## src/rtl/ct_mod_range.sv

```systemverilog
// Range counter [MIN..top] with up/down wrap, clamped load, optional runtime
// upper bound, combinational carry chaining and a registered compare-match pulse.
module ct_mod_range #(
    parameter int unsigned W       = 7,
    parameter int unsigned MIN     = 0,
    parameter int unsigned MAX     = 59,
    parameter int unsigned DYN     = 0,
    parameter int unsigned RST_VAL = MIN
) (
    input  logic         clk,
    input  logic         rst_n,
    input  logic         en,
    input  logic         dn,
    input  logic         ld,
    input  logic [W-1:0] ld_val,
    input  logic [W-1:0] max_dyn,
    input  logic         cmp_en,
    input  logic [W-1:0] cmp_val,
    output logic [W-1:0] ct_out,
    output logic         tc,
    output logic         co,
    output logic         match
);

    localparam logic [W-1:0] MinW = W'(MIN);
    localparam logic [W-1:0] MaxW = W'(MAX);
    localparam logic [W-1:0] RstW = W'(RST_VAL);

    // Elaboration-time parameter sanity.
    if (MIN >= MAX) begin : g_err_min_max
        $error("ct_mod_range: MIN must be below MAX");
    end
    if (longint'(MAX) > ((longint'(1) << W) - 1)) begin : g_err_max_width
        $error("ct_mod_range: MAX does not fit in W bits");
    end
    if ((RST_VAL < MIN) || (RST_VAL > MAX)) begin : g_err_rst_val
        $error("ct_mod_range: RST_VAL outside [MIN..MAX]");
    end

    // Comparisons against MIN written without >=/< so MIN=0 stays free of
    // constant-result unsigned compares.
    function automatic logic le_min(input logic [W-1:0] x);
        return !(x > MinW);
    endfunction

    function automatic logic lt_min(input logic [W-1:0] x);
        return !(x > MinW) && (x != MinW);
    endfunction

    logic [W-1:0] top;
    logic [W-1:0] cnt_q, cnt_d;
    logic         match_q, match_d;

    if (DYN != 0) begin : g_dyn
        assign top = lt_min(max_dyn) ? MinW : max_dyn;
    end else begin : g_static
        logic unused_max_dyn;
        assign unused_max_dyn = ^max_dyn;
        assign top = MaxW;
    end

    // Next count (ld over en) and next match flag.
    always_comb begin
        cnt_d = cnt_q;
        if (ld) begin
            if (lt_min(ld_val)) begin
                cnt_d = MinW;
            end else if (ld_val > top) begin
                cnt_d = top;
            end else begin
                cnt_d = ld_val;
            end
        end else if (en) begin
            if (!dn) begin
                // >= also catches top having dropped below the current count.
                cnt_d = (cnt_q >= top) ? MinW : cnt_q + 1'b1;
            end else if (le_min(cnt_q) || (cnt_q > top)) begin
                cnt_d = top;
            end else begin
                cnt_d = cnt_q - 1'b1;
            end
        end
        match_d = cmp_en && (cnt_d == cmp_val) && (cnt_d != cnt_q);
    end

    // Count and match registers with synchronous active-low reset.
    always_ff @(posedge clk) begin
        if (!rst_n) begin
            cnt_q   <= RstW;
            match_q <= 1'b0;
        end else begin
            cnt_q   <= cnt_d;
            match_q <= match_d;
        end
    end

    // Terminal count follows direction only; carry is gated by en and ld.
    always_comb begin
        tc = dn ? le_min(cnt_q) : (cnt_q >= top);
        co = en && tc && !ld;
    end

    assign ct_out = cnt_q;
    assign match  = match_q;

endmodule
```

## config.mk

```make
export PLATFORM = asap7
export DESIGN_NAME = ct_mod_range
export DESIGN_NICKNAME = d
export VERILOG_FILES = /design/src/rtl/ct_mod_range.sv
export SDC_FILE = /design/constraint.sdc
export NUM_CORES = 1
export LEC_CHECK = 0
export ABC_AREA = 1
export BUFFER_PORTS_ARGS = -buffer_cell BUFx2_ASAP7_75t_R
export CAP_MARGIN = 20
export CELL_PAD_IN_SITES_DETAIL_PLACEMENT = 1
export CELL_PAD_IN_SITES_GLOBAL_PLACEMENT = 1
export CORE_UTILIZATION = 30
export CORNER = WC
export DETAILED_ROUTE_END_ITERATION = 8
export GPL_ROUTABILITY_DRIVEN = 0
export GPL_TIMING_DRIVEN = 0
export PLACE_DENSITY = 0.71
export SYNTH_ARGS = -nofsm -noshare
export SYNTH_HDL_FRONTEND = slang
export SYNTH_SLANG_ARGS = --single-unit
```

## constraint.sdc

```tcl
# times in ps, capacitances in fF
create_clock -name clk -period 820 [get_ports clk]
set_clock_uncertainty 15 [all_clocks]
set_input_delay 246 -clock clk [delete_from_list [all_inputs] [get_ports clk]]
set_output_delay 246 -clock clk [all_outputs]
set_load 5 [all_outputs]
```

* Word level (Yosys, flattened, before mapping)
Index checks and enable logic that the tools add are counted.
** Cells by class
- $add $sub $neg :: 2
- Order comparisons :: 5
- Eq/ne operators :: 2
- Mux-type cells :: 8
- Reductions and logical operators :: 10
** Operators with widths (count)
- 7-bit 2-to-1 mux :: 7
- 7-bit by 1-bit greater-than comparator with 1-bit output, second input constant :: 2
- 7-bit by 6-bit greater-than comparator with 1-bit output, second input constant :: 2
- 7-bit by 1-bit adder with 7-bit output, second input constant :: 1
- 7-bit == test :: 1
- 7-bit by 6-bit >= comparator with 1-bit output, second input constant :: 1
- 7-bit != test :: 1
- 7-bit nonzero test :: 1
- 7-bit by 1-bit subtractor with 7-bit output, second input constant :: 1
- 1-bit logical AND :: 5
- 1-bit zero test :: 3
- 1-bit logical OR :: 1
- 1-bit 2-to-1 mux :: 1
** Storage, ports and cells
- Bits in registers :: 8
- Input port bits :: 27
- Output and inout bits :: 10
- Word-level logic and storage cells :: 29

* Logic depth before layout (Yosys ltp)
Gate-level depths: netlist (run 1).
- Word-level depth :: 10
- Gate-level depth with buffers :: 14
- Depth with buffers taken out :: 13

* Worst setup path before layout (run 1)
OpenSTA, ideal clock, no wires.
- Path type :: input to output
- Start point :: input port dn
- End point :: output port co
- Arrival time :: 504.9 ps
- Required time :: 559.0 ps
- Path slack :: 54.1 ps
- Stages :: 5
- Buffers on the path :: 1
- Path through :: BUFx2 -> INVx2 -> NOR2x1 -> AO21x1 -> AND3x1
** On the way
- Longest elaborated chain between the ends :: 3
** RTL lines
- start, declared :: RTL line 13 : input logic dn,
- 1-bit 2-to-1 mux :: RTL line 99 : tc = dn ? le_min(cnt_q) : (cnt_q >= top);
- via tc :: RTL line 20 : output logic tc,
- 1-bit logical AND (2 in a row) :: RTL line 100 : co = en && tc && !ld;
- end, declared :: RTL line 21 : output logic co,
The timed path passes the listed nets, and every way through them passes these cells.

* Final worst setup path (run 1)
- Start point :: input port dn
- End point :: output port co
** On the way
- Longest elaborated chain between the ends :: 3
** RTL lines (RTL line)
- 1-bit 2-to-1 mux :: 99
- 1-bit logical AND (2 in a row) :: 100
No other way between the ends.

==> results of run 1 <==
[worst max-delay path, stage by stage]
cell and delay [ps]:
BUFx2 52, INVx2 56, NOR2x1 32, AO21x1 40, AND3x1 25, BUFx2 41
[worst max-delay path by stage]
| stage | cells past startpoint | end | slack, ps | from |
|---|---|---|---|---|
| after detailed placement | 6 | co | 65 | dn |
| after global placement | 6 | co | 66 | dn |
| after CTS | 6 | co | 65 | dn |
| after global routing | 6 | co | 57 | dn |
| after floorplan | 5 | co | 54 | dn |
| final | 6 | co | 65 | dn |
[routing by layer]
metal	routed length [µm]	up-vias	global-route usage, %
M7	0	-	0
M6	0	0	0
M5	13	0	1.26
M4	16	16	1.14
M3	220	41	11.1
M2	216	921	12.7
M1	-	719	-
[where the power goes]
group	switching, W	internal (W)
sequential	0.000000251	0.00000976
combinational	0.0000166	0.0000104
clock	0.00000308	0.00000291
total	0.0000200	0.0000230
[through the flow]
stage	hold slack, ps	power, W	area (µm²)	instances	util [%]
after global placement	123	0.0000376	25.6	299	36.1
final	124	0.0000433	25.8	302	36.4
after CTS	126	0.0000436	25.8	302	36.4
after global routing	131	0.0000452	25.8	302	36.4
after floorplan	116	0.0000334	21.8	210	-
after detailed placement	125	0.0000378	25.6	299	36.1
[cell type report]
class | count | area, µm²
clock buffer | 3 | 0.219
inverter | 43 | 2.11
multi-input combinational | 148 | 16.2
buffer | 11 | 1.20
sequential | 8 | 2.33
timing repair buffer | 27 | 1.97
fill | 478 | 45.2
tap | 62 | 1.81
[synth_stat cells]
| library cell | instances | area [µm²] |
|---|---|---|
| NOR2x2 | 1 | 0.146 |
| AO21x1 | 9 | 0.787 |
| OR3x1 | 1 | 0.0875 |
| NOR3x1 | 5 | 0.802 |
| BUFx2 | 4 | 0.292 |
| BUFx3 | 1 | 0.0875 |
| NAND3x2 | 1 | 0.292 |
| OR4x1 | 1 | 0.102 |
| BUFx6f | 4 | 0.583 |
| INVx6 | 1 | 0.117 |
| NAND2x1 | 33 | 2.89 |
| INVx4 | 1 | 0.0875 |
| NOR2x1 | 22 | 1.92 |
| INVx3 | 3 | 0.219 |
| XOR2x2 | 5 | 0.802 |
| INVx1 | 36 | 1.57 |
| DFFHQNx1 | 8 | 2.33 |
| AND2x2 | 5 | 0.437 |
| OAI21x1 | 23 | 2.68 |
| INVx2 | 2 | 0.117 |
| AND3x1 | 8 | 0.700 |
| AO31x2 | 1 | 0.233 |
| NAND3x1 | 10 | 1.60 |
| AOI21x1 | 23 | 2.68 |
| BUFx4f | 2 | 0.233 |
[cell usage in the layout (no fill, tap or decap)]
| cell | netlist | final |
|---|---|---|
| NAND3x1 | 10 | 10 |
| BUFx4f | 2 | 2 |
| OAI21x1 | 23 | 23 |
| NAND2x1 | 33 | 33 |
| INVx4 | 1 | 1 |
| XOR2x2 | 5 | 5 |
| NOR2x1 | 22 | 22 |
| BUFx2 | 4 | 34 |
| OR4x1 | 1 | 1 |
| DFFHQNx1 | 8 | 8 |
| OR3x1 | 1 | 1 |
| INVx3 | 3 | 3 |
| INVx6 | 1 | 1 |
| BUFx6f | 4 | 4 |
| NOR3x1 | 5 | 5 |
| NAND3x2 | 1 | 1 |
| AO21x1 | 9 | 9 |
| AND3x1 | 8 | 8 |
| BUFx3 | 1 | 1 |
| AND2x2 | 5 | 5 |
| NOR2x2 | 1 | 1 |
| AOI21x1 | 23 | 23 |
| INVx2 | 2 | 2 |
| INVx1 | 36 | 36 |
| AO31x2 | 1 | 1 |
[cells by family (layout without fill, tap and decap cells)]
logic type | after synthesis | count (layout) | synth area share, %
AND/OR/NAND/NOR | 87 | 87 | 41.2
buffers and inverters | 54 | 84 | 15.2
AO/OA/AOI/OAI | 56 | 56 | 29.3
XOR/XNOR | 5 | 5 | 3.68
flip-flops | 8 | 8 | 10.7
[state kept, by name (all words and copies together), names as in the netlist]
name	cells
match	1
ct_out	7
==> flow_summary.ini, run 1 <==
[status]
status = finished clean

[logic_synthesis]
avgSynthCellArea_um2 = 0.104
syn_inst = 210
ys_seq_area_share_pct = 10.7
netlist_area_um2 = 21.8
synth-seq-cells = 8
yosysWarnings = 1
yosysUniqueCellTypes = 25
synth_fp_nets = 237

[clock_tree]
clockBufferDepth = 2
insertion_delay_ps = 55
clk_pin_slew_ps = 24
h-tree-depth = 1
clock_sinks = 8
cts_hold_buf = 0
cts_root_buf = BUFx2
cts-buffers-inserted = 3
post-cts-setup-buffer-count = 0
tritoncts = built
cts_resized = 0

[critical_path]
r2r-start = ct_out[0]$_SDFF_PN0_
endpoint_kind = output pin
r2r_cells = 12
cp.required_ps = 559
crit_type = input pin to output pin
path_max_fanout = 10
cp.arrival_ps = 494
reg2reg_to = match$_SDFF_PN0_
startpoint_type = input pin
reg2reg_slack_ps = 314

[sta]
finalMaxSlewViolations = 0
hold_viol = 0
period_needed_ps = 755
grt_setup_unrepaired = no
worstMarginPinSlew_ps = 105
fin_setup_tns_ps = 0
relSlewSlack_pct = 67.2
max_freq_ghz = 1.32
fin_crit_sh_pct = 92.1
setup_viol = 0
layout_setup_ws_ps = 64.8

[floorplan]
initial_utilization_pct = 30.7
fp.dieH_um = 10.5
coreArea_um2 = 71.0
ios = 37
die_width_um = 10.5
dieArea_um2 = 111
num_rows = 31

[route]
post_drt_wl_per_cell_um = 1.55
drt-pass1-iter-count = 2
drt_first_iter_violations = 11
routed_wirelength_um = 467
num_vias = 1697
drc = 0
drtAntennaViolNets = 0
via_per_inst = 5.62

[placement]
place_ws_ps = 64.7
io_buffers = 27
place_hpwl_um = 418

[cells_and_area]
insertedDiodeCount = 0
drive_gt1_share_pct = 25.4
syn2layout_area_growth_pct = 18.3
nets = 269

[job]
drv_cap = 0

[power]
p_per_area_nw_per_um2 = 1680
p_leak_nw = 260
peakVddDrop_v = 0.000384

[min_path]
hp-class = register to register
holdPathEnd = ct_out[6]$_SDFF_PN0_
hold_path_depth = 3
hold_start = ct_out[6]$_SDFF_PN0_

[grt]
grt_pass1_vias = 1711
grt_pass1_wl_um = 780
grt_overflow = 0
grt_max_degree = 11
grt_usage_pct = 5.45
Note: power is estimated with default switching activity, not from simulation.
==> run 2: changes to the inputs <==
- CORE_MARGIN: unset -> 3
==> flow_summary.ini, run 2 (synthesis results as in run 1) <==
[status]
status = finished clean

[clock_tree]
tritoncts = built
post-cts-setup-buffer-count = 0
cts_hold_buf = 0
insertion_delay_ps = 54
clockBufferDepth = 2
h-tree-depth = 1
cts-buffers-inserted = 3
clock_sinks = 8
clk_pin_slew_ps = 23
cts_resized = 0
cts_root_buf = BUFx2

[cells_and_area]
nets = 269
syn2layout_area_growth_pct = 18.0
final_common_cell = INVx1
largest_reg_flops = 7
final_core_util_pct = 37.5
drive_gt1_share_pct = 25.4
layout.cells.non_filler = 300
nFillCells = 488
insertedDiodeCount = 0
layout_common_cells = INVx1 (36), BUFx2 (34), NAND2x1 (33)

[power]
p_per_area_nw_per_um2 = 1680
peakVddDrop_v = 0.000346
p_leak_nw = 260

[critical_path]
cp.required_ps = 559
cp_slowest_cell = INVx2
cpPeakStageDelay_ps = 56
cp_top_family = buffers and inverters
path_max_fanout = 10
crit_type = input pin to output pin
path_buf_inv = 3
startpoint_type = input pin
crit_path_cell_trace = BUFx2 -> INVx2 -> NOR2x1 -> AO21x1 -> AND3x1 -> BUFx2
crit_top_cell = BUFx2
cp.arrival_ps = 501
endpoint_kind = output pin

[floorplan]
coreArea_um2 = 68.7
fp.dieH_um = 14.5
die_width_um = 14.5
dieArea_um2 = 211
ios = 37
initial_utilization_pct = 31.8
num_rows = 30

[grt]
grt_usage_pct = 3.09
grt_pass1_wl_um = 849
grt_pass1_vias = 1676
grt_max_degree = 11
grt_overflow = 0

[placement]
place_hpwl_um = 483
dp.cells = 297
io_buffers = 27

[route]
drtAntennaViolNets = 0
routed_wirelength_um = 533
num_vias = 1743
via_per_inst = 5.81
drt-pass1-iter-count = 2
drc = 0
drt_first_iter_violations = 38
post_drt_wl_per_cell_um = 1.78

[sta]
worstMarginPinSlew_ps = 104
finalMaxSlewViolations = 0
fin_crit_sh_pct = 92.9
hold_viol = 0
grt_setup_unrepaired = no
setup_viol = 0
period_needed_ps = 762
relSlewSlack_pct = 67.5
fin_setup_tns_ps = 0
max_freq_ghz = 1.31

[min_path]
hp-class = register to register

[job]
drv_cap = 0
run 2: cell counts in the layout (fill, tap and decap cells not counted):
No cell type changed its count.
run 2: per-layer routing:
metal | routed length (µm) | track usage, % | share of wire, %
M3 | 243 | 5.77 | 46
M4 | 62 | 1.86 | 12
M6 | 0 | 0 | 0
M5 | 16 | 0.850 | 3.0
M7 | 0 | 0 | 0
M2 | 211 | 6.53 | 40
run 2: report_power, final:
part	internal [W]	switching [W]	total (W)
sequential	0.00000977	0.000000248	0.0000100
clock	0.00000290	0.00000286	0.00000577
combinational	0.0000104	0.0000168	0.0000274
total	0.0000230	0.0000199	0.0000432
run 2: layout make-up:
class	count	area [µm²]	area share [%]
multi-input combinational	148	16.2	62.8
sequential	8	2.33	9.06
inverter	43	2.11	8.21
timing repair buffer	27	1.97	7.64
tap	60	1.75	6.80
buffer	11	1.20	4.64
clock buffer	3	0.219	0.849
run 2: path summary, 6_finish.rpt:
| path | end | startpoint | depth (start not counted) | slack (ps) |
|---|---|---|---|---|
| max | co | dn | 6 | 58 |
| min | ct_out[6]$_SDFF_PN0_ | ct_out[6]$_SDFF_PN0_ | 3 | 126 |
| max reg2reg | match$_SDFF_PN0_ | ct_out[0]$_SDFF_PN0_ | 12 | 317 |
| min reg2reg | ct_out[6]$_SDFF_PN0_ | ct_out[6]$_SDFF_PN0_ | 3 | 126 |
run 2: worst reg2reg max path, stage delays in order, from the launching register on:
cell and delay, ps:
DFFHQNx1 81, BUFx6f 42, OAI21x1 43, INVx2 20, OAI21x1 56, AOI21x1 43, NAND2x1 29, OAI21x1 35
NAND2x1 29, NOR2x1 20, OAI21x1 22, NOR3x1 31, NOR2x2 17
run 2: per-stage QoR:
stage / hold WS [ps] / worst slack (ps) / power [W] / instance area (µm²)
5_1_grt: 129 / 43.4 / 0.0000454 / 25.7
3_5_place_dp: 125 / 56.4 / 0.0000380 / 25.5
4_1_cts: 126 / 56.2 / 0.0000437 / 25.7
6_report: 126 / 57.9 / 0.0000432 / 25.7
2_1_floorplan: 116 / 54.1 / 0.0000334 / 21.8
3_3_place_gp: 124 / 57.5 / 0.0000377 / 25.5
==> run 3: changes to the inputs <==
- REMOVE_ABC_BUFFERS: unset -> 1
==> flow_summary.ini, run 3 (synthesis results as in run 1) <==
[placement]
io_buffers = 29
place_hpwl_um = 463
dp.cells = 288
place_area_um2 = 24.5

[floorplan]
fp.dieH_um = 14.5
coreArea_um2 = 68.7
dieArea_um2 = 211
initial_utilization_pct = 31.8
ios = 37
num_rows = 30
die_width_um = 14.5

[grt]
grt_pass1_vias = 1702
grt_max_degree = 14
grt_usage_pct = 3.06
grt_pass1_wl_um = 827
grt_overflow = 0

[sta]
fin_crit_sh_pct = 91.9
fin_setup_tns_ps = 0
period_needed_ps = 754
grt_setup_unrepaired = no
relSlewSlack_pct = 43.9
max_freq_ghz = 1.33
worstMarginPinSlew_ps = 180
hold_ws_ps = 140
hold_viol = 0
setup_viol = 0
finalMaxSlewViolations = 0

[cells_and_area]
finalInstanceArea_um2 = 24.7
drive_gt1_share_pct = 22.5
final_core_util_pct = 36.0
insertedDiodeCount = 0
layout.cells.non_filler = 291
nets = 260
syn2layout_area_growth_pct = 13.2
largest_reg_flops = 7
final_common_cell = INVx1
layout_common_cells = INVx1 (36), NAND2x1 (33), BUFx2 (32)
nFillCells = 484

[route]
drtAntennaViolNets = 0
routed_wirelength_um = 516
drt-pass1-iter-count = 2
num_vias = 1656
drc = 0
via_per_inst = 5.69
post_drt_wl_per_cell_um = 1.77
drt_first_iter_violations = 28

[clock_tree]
tritoncts = built
insertion_delay_ps = 55
cts_root_buf = BUFx2
cts-buffers-inserted = 3
post-cts-setup-buffer-count = 0
clk_pin_slew_ps = 22
clockBufferDepth = 2
cts_hold_buf = 0
h-tree-depth = 1
cts_resized = 0
clock_sinks = 8

[status]
status = finished clean

[critical_path]
path_max_fanout = 10
crit_start = dn
cp.required_ps = 559
crit_type = input pin to output pin
r2r-start = ct_out[0]$_SDFF_PN0_
startpoint_type = input pin
cp.arrival_ps = 493
endpoint_kind = output pin

[min_path]
hold_start = ct_out[6]$_SDFF_PN0_
hp-class = register to register

[job]
drv_cap = 0

[power]
p_per_area_nw_per_um2 = 1700
p_leak_nw = 240
peakVddDrop_v = 0.000440
run 3: per-layer routing:
layer / global-route usage (%) / vias to the layer above / part of all wire, % / routed length (µm)
M7: 0 / - / 0 / 0
M6: 0 / 0 / 0 / 0
M5: 0.794 / 0 / 2.5 / 13
M4: 2.12 / 14 / 15 / 76
M3: 5.45 / 72 / 42 / 219
M2: 6.60 / 869 / 40 / 208
M1: - / 701 / - / -
run 3: per-stage QoR:
step,total power [W],worst slack [ps]
final,0.0000419,66.1
after global routing,0.0000440,49.0
after CTS,0.0000422,64.3
after detailed placement,0.0000366,64.4
after global placement,0.0000363,65.5
after floorplan,0.0000315,131
run 3: layout make-up:
type | instances | area [µm²] | area share (%)
inverters | 43 | 2.11 | 8.56
well taps | 60 | 1.75 | 7.08
repair buffers | 29 | 2.11 | 8.56
flip-flops and latches | 8 | 2.33 | 9.45
clock buffers | 3 | 0.219 | 0.885
multi-input cells | 148 | 16.2 | 65.5
run 3: power breakdown:
part	switching, W	internal, W	leakage [nW]
clock network	0.00000289	0.00000290	2.83
registers	0.00000219	0.00000978	22.4
logic	0.0000146	0.00000930	214
run 3: worst max-delay path: stages:
cell	delay, ps
BUFx2	52
INVx2	56
NOR2x1	31
AO21x1	40
AND3x1	25
BUFx2	41
run 3: path summary, 6_finish.rpt:
check,to,slack (ps),depth (start not counted)
max,co,66,6
min,ct_out[6]$_SDFF_PN0_,140,2
max reg2reg,match$_SDFF_PN0_,248,11
min reg2reg,ct_out[6]$_SDFF_PN0_,140,2
